===== src/rtl/row_scan_sequencer.sv =====
// ============================================================================
// Module   : row_scan_sequencer
// Purpose  : Walks a memory row range through the memory_reader handshake and
//            serializes each captured row into OUT_WIDTH valid/ready beats.
// Revision : 1.0
// ============================================================================
`default_nettype none

module row_scan_sequencer #(
    parameter int WORD_WIDTH = 512,
    parameter int NUM_ROWS   = 128,
    parameter int OUT_WIDTH  = 64,
    parameter int ROW_W      = 8
) (
    input  logic                  clock,
    input  logic                  reset,
    input  logic                  start,
    input  logic [ROW_W-1:0]      first_row,
    input  logic [ROW_W-1:0]      last_row,
    output logic                  busy,
    output logic                  done,
    output logic                  range_err,
    output logic                  scan_en,
    output logic [ROW_W-1:0]      row_counter_out,
    input  logic                  scan_done,
    input  logic [WORD_WIDTH-1:0] data_in,
    output logic                  out_valid,
    input  logic                  out_ready,
    output logic [OUT_WIDTH-1:0]  out_data,
    output logic [ROW_W-1:0]      out_row,
    output logic                  out_last_beat,
    output logic                  out_last_row
);

    localparam int BEATS  = WORD_WIDTH / OUT_WIDTH;
    localparam int BEAT_W = (BEATS > 1) ? $clog2(BEATS) : 1;
    localparam logic [BEAT_W-1:0] C_LAST_BEAT = BEAT_W'(BEATS - 1);
    localparam logic [BEAT_W-1:0] C_BEAT_ONE  = BEAT_W'(1);
    localparam logic [ROW_W-1:0]  C_ROW_ONE   = ROW_W'(1);
    localparam logic [ROW_W:0]    C_NUM_ROWS  = (ROW_W + 1)'(NUM_ROWS);

    typedef enum logic [2:0] {
        S_IDLE  = 3'd0,
        S_REQ   = 3'd1,
        S_DRAIN = 3'd2,
        S_GAP   = 3'd3,
        S_DONE  = 3'd4,
        S_ERR   = 3'd5
    } state_t;

    state_t                r_state;
    state_t                w_next_state;
    logic [ROW_W-1:0]      r_cur_row;
    logic [ROW_W-1:0]      r_last_row;
    logic [WORD_WIDTH-1:0] r_buf;
    logic [BEAT_W-1:0]     r_beat;

    logic                  w_range_bad;
    logic                  w_capture;
    logic                  w_row_end;
    logic                  w_at_last_row;
    logic [BEAT_W-1:0]     w_sel;
    logic [OUT_WIDTH-1:0]  w_beat_data;

    assign w_range_bad   = (first_row > last_row) || ({1'b0, last_row} >= C_NUM_ROWS);
    // Capture only once our own request is visible, so a stale scan_done never latches.
    assign w_capture     = (r_state == S_REQ) && scan_en && scan_done;
    assign w_at_last_row = (r_cur_row == r_last_row);
    assign w_row_end     = (r_state == S_DRAIN) && out_valid && out_ready && (r_beat == C_LAST_BEAT);
    // Beat to present next: the current one on the first DRAIN cycle, the following one after a handshake.
    assign w_sel         = out_valid ? (r_beat + C_BEAT_ONE) : r_beat;
    assign w_beat_data   = r_buf[w_sel * OUT_WIDTH +: OUT_WIDTH];

    always_ff @(posedge clock or negedge reset) begin
        if (!reset) begin
            r_state <= S_IDLE;
        end else begin
            r_state <= w_next_state;
        end
    end

    always_comb begin
        w_next_state = r_state;
        case (r_state)
            S_IDLE:  if (start) w_next_state = w_range_bad ? S_ERR : S_REQ;
            S_REQ:   if (w_capture) w_next_state = S_DRAIN;
            S_DRAIN: if (w_row_end) w_next_state = w_at_last_row ? S_DONE : S_GAP;
            S_GAP:   if (!scan_done) w_next_state = S_REQ;
            S_DONE:  w_next_state = S_IDLE;
            S_ERR:   w_next_state = S_IDLE;
            default: w_next_state = S_IDLE;
        endcase
    end

    always_ff @(posedge clock or negedge reset) begin
        if (!reset) begin
            r_cur_row       <= '0;
            r_last_row      <= '0;
            r_buf           <= '0;
            r_beat          <= '0;
            busy            <= 1'b0;
            done            <= 1'b0;
            range_err       <= 1'b0;
            scan_en         <= 1'b0;
            row_counter_out <= '0;
            out_valid       <= 1'b0;
            out_data        <= '0;
            out_row         <= '0;
            out_last_beat   <= 1'b0;
            out_last_row    <= 1'b0;
        end else begin
            busy            <= (w_next_state == S_REQ) || (w_next_state == S_DRAIN) ||
                               (w_next_state == S_GAP);
            done            <= (w_next_state == S_DONE) || (w_next_state == S_ERR);
            range_err       <= (w_next_state == S_ERR);
            scan_en         <= (r_state == S_REQ) && !w_capture;
            row_counter_out <= r_cur_row;

            if ((r_state == S_IDLE) && start && !w_range_bad) begin
                r_cur_row  <= first_row;
                r_last_row <= last_row;
            end

            if (w_capture) begin
                r_buf  <= data_in;
                r_beat <= '0;
            end

            if (r_state == S_DRAIN) begin
                if (!out_valid) begin
                    out_valid     <= 1'b1;
                    out_data      <= w_beat_data;
                    out_row       <= r_cur_row;
                    out_last_beat <= (w_sel == C_LAST_BEAT);
                    out_last_row  <= w_at_last_row;
                end else if (out_ready) begin
                    if (r_beat == C_LAST_BEAT) begin
                        out_valid     <= 1'b0;
                        out_last_beat <= 1'b0;
                        out_last_row  <= 1'b0;
                        if (!w_at_last_row) begin
                            r_cur_row <= r_cur_row + C_ROW_ONE;
                        end
                    end else begin
                        r_beat        <= w_sel;
                        out_data      <= w_beat_data;
                        out_last_beat <= (w_sel == C_LAST_BEAT);
                    end
                end
            end
        end
    end

endmodule

`default_nettype wire

===== config.mk =====
export PLATFORM = ihp-sg13g2
export DESIGN_NAME = row_scan_sequencer
export DESIGN_NICKNAME = d
export VERILOG_FILES = /design/src/rtl/row_scan_sequencer.sv
export SDC_FILE = /design/constraint.sdc
export NUM_CORES = 2
export LEC_CHECK = 0
export ABC_AREA = 1
export BUFFER_PORTS_ARGS = -buffer_cell sg13g2_buf_2
export CAP_MARGIN = 20
export CORE_ASPECT_RATIO = 0.5
export CORE_MARGIN = 20
export CORE_UTILIZATION = 30
export CTS_CLUSTER_DIAMETER = 100
export DETAILED_ROUTE_END_ITERATION = 8
export GPL_ROUTABILITY_DRIVEN = 0
export HOLD_SLACK_MARGIN = 0.12
export PLACE_DENSITY = 0.49
export REMOVE_ABC_BUFFERS = 1
export SLEW_MARGIN = 25
export SYNTH_ARGS = -nofsm -noshare
export SYNTH_HDL_FRONTEND = slang
export SYNTH_SLANG_ARGS = --single-unit
export TNS_END_PERCENT = 10

===== constraint.sdc =====
create_clock -name clock -period 1.3 [get_ports clock]
set_input_delay 0.26 -clock clock [delete_from_list [all_inputs] [get_ports clock]]
set_output_delay 0.26 -clock clock [all_outputs]
set_load 0.01 [all_outputs]

==> flow_summary.yaml <==
outcome:
  status: "complete, but fails checks"
  violations: "max-fanout violations, negative setup slack"
global_route:
  grt_max_degree: 17
  first_global_vias: 27562
  antenna_found_initial: 0
  grt_first_pass_wirelength_mm: 225.5
  gr-total-overflow: 0
  grt_usage_pct: 8.994
critical_path:
  cp_common_cell: "o21ai_1"
  worstPathArrival_ns: 1.55
  worstReg2RegEnd: "out_data[43]"
  startpoint: "r_beat[0]"
  cp-start-kind: "flop"
  critPathSlowestCell: "dfrbpq_2"
  end_kind: "flop"
  worst-r2r-setup-slack_ns: -0.04
  path_max_fanout: 7
  crit_path_end: "out_data[43]"
  r2r_cells: 13
  path_cells: "nand2_2 > o21ai_1 > nand2_2 > buf_8 > inv_16 > buf_16 > buf_16 > buf_8 > a21oi_2 > o21ai_1 > nand3_1 > nand3_1 > o21ai_1"
  critical_path_required_ns: 1.52
  r2r-start: "r_beat[0]"
  crit_type: "flop to flop"
  slowest_delay_ns: 0.20
drt:
  drc: 0
  num_vias: 26483
  firstDrtPassIters: 5
  viasPerCell: 5.934
  wl_mm: 159.4
  post_drt_wl_per_cell_um: 35.71
  postRouteAntennaNets: 0
  drt_iter0_drc: 1565
floorplan:
  taps: 0
  io_pins: 620
  die_x_um: 645.0
  core_um2: 180600
  die_h_um: 342.5
  dieArea_um2: 220900
  rows: 79
  floorplan.initialDensity_pct: 30.40
sta:
  finalHoldViolCount: 0
  fin_crit_ns: 1.336
  finalCritPeriodShare_pct: 102.7
  fmax_mhz: 748.7
  rsz0062_at_grt: "true"
  slew-limit-headroom_pct: 89.51
  drv_fanout: 1
  worstMarginPinSlew_ns: 0.2630
  setup_viol: 29
  finalMaxSlewViolations: 0
  skew_ns: 0.007160
  setup_slack_ns: -0.03563
run:
  max_cap_viol_count: 0
power:
  p_int_w: 0.06451
  power.switching_w: 0.02128
  ir_drop_mv: 19.33
  p_sw_share_pct: 24.80
  p_leak_nw: 7115
  combPwrFrac_pct: 32.8
  p_total_w: 0.08579
  p_per_area_nw_per_um2: 1087
  power_frac_seq_pct: 47.8
  clkPwrFrac_pct: 19.5
yosys:
  yosysSeqAreaShare_pct: 55.31
  synthesis.area_um2: 54910
  yosys_warnings: 1
  synthCells: 2844
  synth-seq-cells: 620
  syn_area_per_cell_um2: 19.31
  ys_types: 30
layout:
  nNetsFinal: 4995
  seqCellArea_um2: 30380
  syn2layout_area_growth_pct: 43.77
  final_common_cell: "buf_2"
  final_cell_mix: "buf_2, dfrbpq_1, dlygate4sd3_1, mux2_1, nand3_1"
  drive_gt1_share_pct: 29.78
  instances_no_fill: 4463
  n_antenna_cell: 0
  fillers: 10516
  multi_input_comb_area_um2: 19690
placed_design:
  dp.final_hpwl_mm: 125.3
  placed_cells: 3843
  portBuffers: 619
clocking:
  clk_pin_slew_ns: 0.02
  insertion_delay_ns: 0.34
  clkSinkCount: 620
  cts.htree.levels: 4
  cts_made_buffers: 95
  clockBufferDepth: 3
  cts_tree: "built"
  cts-root-buf: "buf_16"
worst_hold_path:
  hp-class: "input pin to flop"
## flip-flops by register name (all words and copies together) (netlist names)
register	flops
out_last_beat	1
out_data	64
busy	1
scan_en	1
r_state	2
done	1
out_row	8
out_valid	1
row_counter_out	8
r_cur_row	8
range_err	1
r_beat	3
r_last_row	8
out_last_row	1
r_buf	512
## synth_stat cells
cell | count | area (um^2)
nand2_1 | 88 | 638.7
a21oi_2 | 117 | 1698
and3_2 | 1 | 12.70
o21ai_1 | 214 | 1941
buf_1 | 38 | 275.8
a22oi_1 | 4 | 43.39
xor2_1 | 10 | 145.2
buf_16 | 27 | 1225
inv_1 | 268 | 1459
nor4_1 | 2 | 21.77
nor2b_1 | 5 | 45.36
nand4_1 | 3 | 32.66
nor2_1 | 188 | 1364
nor3_2 | 1 | 16.33
nand2b_2 | 82 | 1190
nand2b_1 | 132 | 1198
inv_2 | 4 | 29.03
buf_2 | 83 | 753.0
xnor2_1 | 6 | 87.09
buf_8 | 32 | 754.8
buf_4 | 28 | 406.4
nand3_1 | 330 | 2994
nand2_2 | 10 | 108.9
a21oi_1 | 199 | 1805
and2_1 | 1 | 9.072
nor2_2 | 3 | 32.66
inv_8 | 1 | 18.14
dfrbpq_1 | 620 | 30370
mux2_1 | 340 | 6169
nor3_1 | 7 | 63.50
## worst min-delay path by stage
stage | startpoint | end | slack, ns | cells after the start
finish | data_in[489] | r_buf[489] | 0.15 | 3
global placement | r_last_row[7] | r_last_row[7] | 0.27 | 1
global route | data_in[112] | r_buf[112] | 0.12 | 2
floorplan | r_cur_row[2] | row_counter_out[2] | 0.22 | 0
detailed placement | r_last_row[7] | r_last_row[7] | 0.28 | 1
CTS | data_in[500] | r_buf[500] | 0.12 | 3
## final cells by class
type                            count  area share [%]
Timing Repair Buffer             1729           29.05
Clock inverter                      1         0.01379
Clock buffer                       97           5.573
Sequential cell                   620           38.48
Multi-Input combinational cell   1743           24.94
Inverter                          273           1.937
## per-layer routing
metal | global-route usage, % | vias up | share of wire, % | wire [um]
Metal3 | 10.06 | 644 | 30 | 48220
Metal2 | 27.34 | 12571 | 66 | 104900
Metal5 | 0 | - | 0.021 | 34
Metal1 | - | 13264 | - | -
Metal4 | 0.4173 | 4 | 3.9 | 6197
## what timing repair did
action                     4_1_cts  5_1_grt
setup buffers                    8       13
pin swaps                       31       52
hold buffers                   487       14
hold endpoints to repair       487       14
setup endpoints to repair       71      310
gates resized for setup         75       69
gates cloned                     0        0
## kinds of logic (layout without fill, tap and decap cells)
group | Yosys count | count (layout) | synth area share [%]
mux | 340 | 340 | 11.23
flops | 620 | 620 | 55.31
simple gates | 853 | 853 | 14.07
compound gates | 534 | 534 | 9.995
buf+inv | 481 | 2100 | 8.961
xor+xnor | 16 | 16 | 0.4229
## critical path: cells and delay by family, from the launching register on
kind,cells,cell delay [ns]
compound gates,4,0.27
buf+inv,5,0.40
simple gates,4,0.32
flops,1,0.20
## per-stage QoR
stage / setup slack, ns / instance area [um^2] / hold WS (ns) / utilization [%] / TNS (ns)
floorplan: -11.71 / 51500 / 0.2215 / - / -6125.24
global placement: -0.1527 / 64920 / 0.2743 / 35.95 / -7.387
detailed placement: -0.1492 / 64920 / 0.2821 / 35.95 / -8.359
CTS: -0.05319 / 77970 / 0.1205 / 43.17 / -1.324
global route: -0.1593 / 78950 / 0.1203 / 43.71 / -7.818
finish: -0.03563 / 78950 / 0.1479 / 43.71 / -0.4333
## power by group through the flow
stage	Clock, W	Sequential (W)	Combinational [W]
2_1_floorplan	0	0.0378	0.0155
3_3_place_gp	0	0.0412	0.0250
3_5_place_dp	0	0.0412	0.0252
4_1_cts	0.0168	0.0411	0.0272
5_1_grt	0.0175	0.0416	0.0305
6_report	0.0167	0.0410	0.0281
Power figures use the tool's default switching activity.
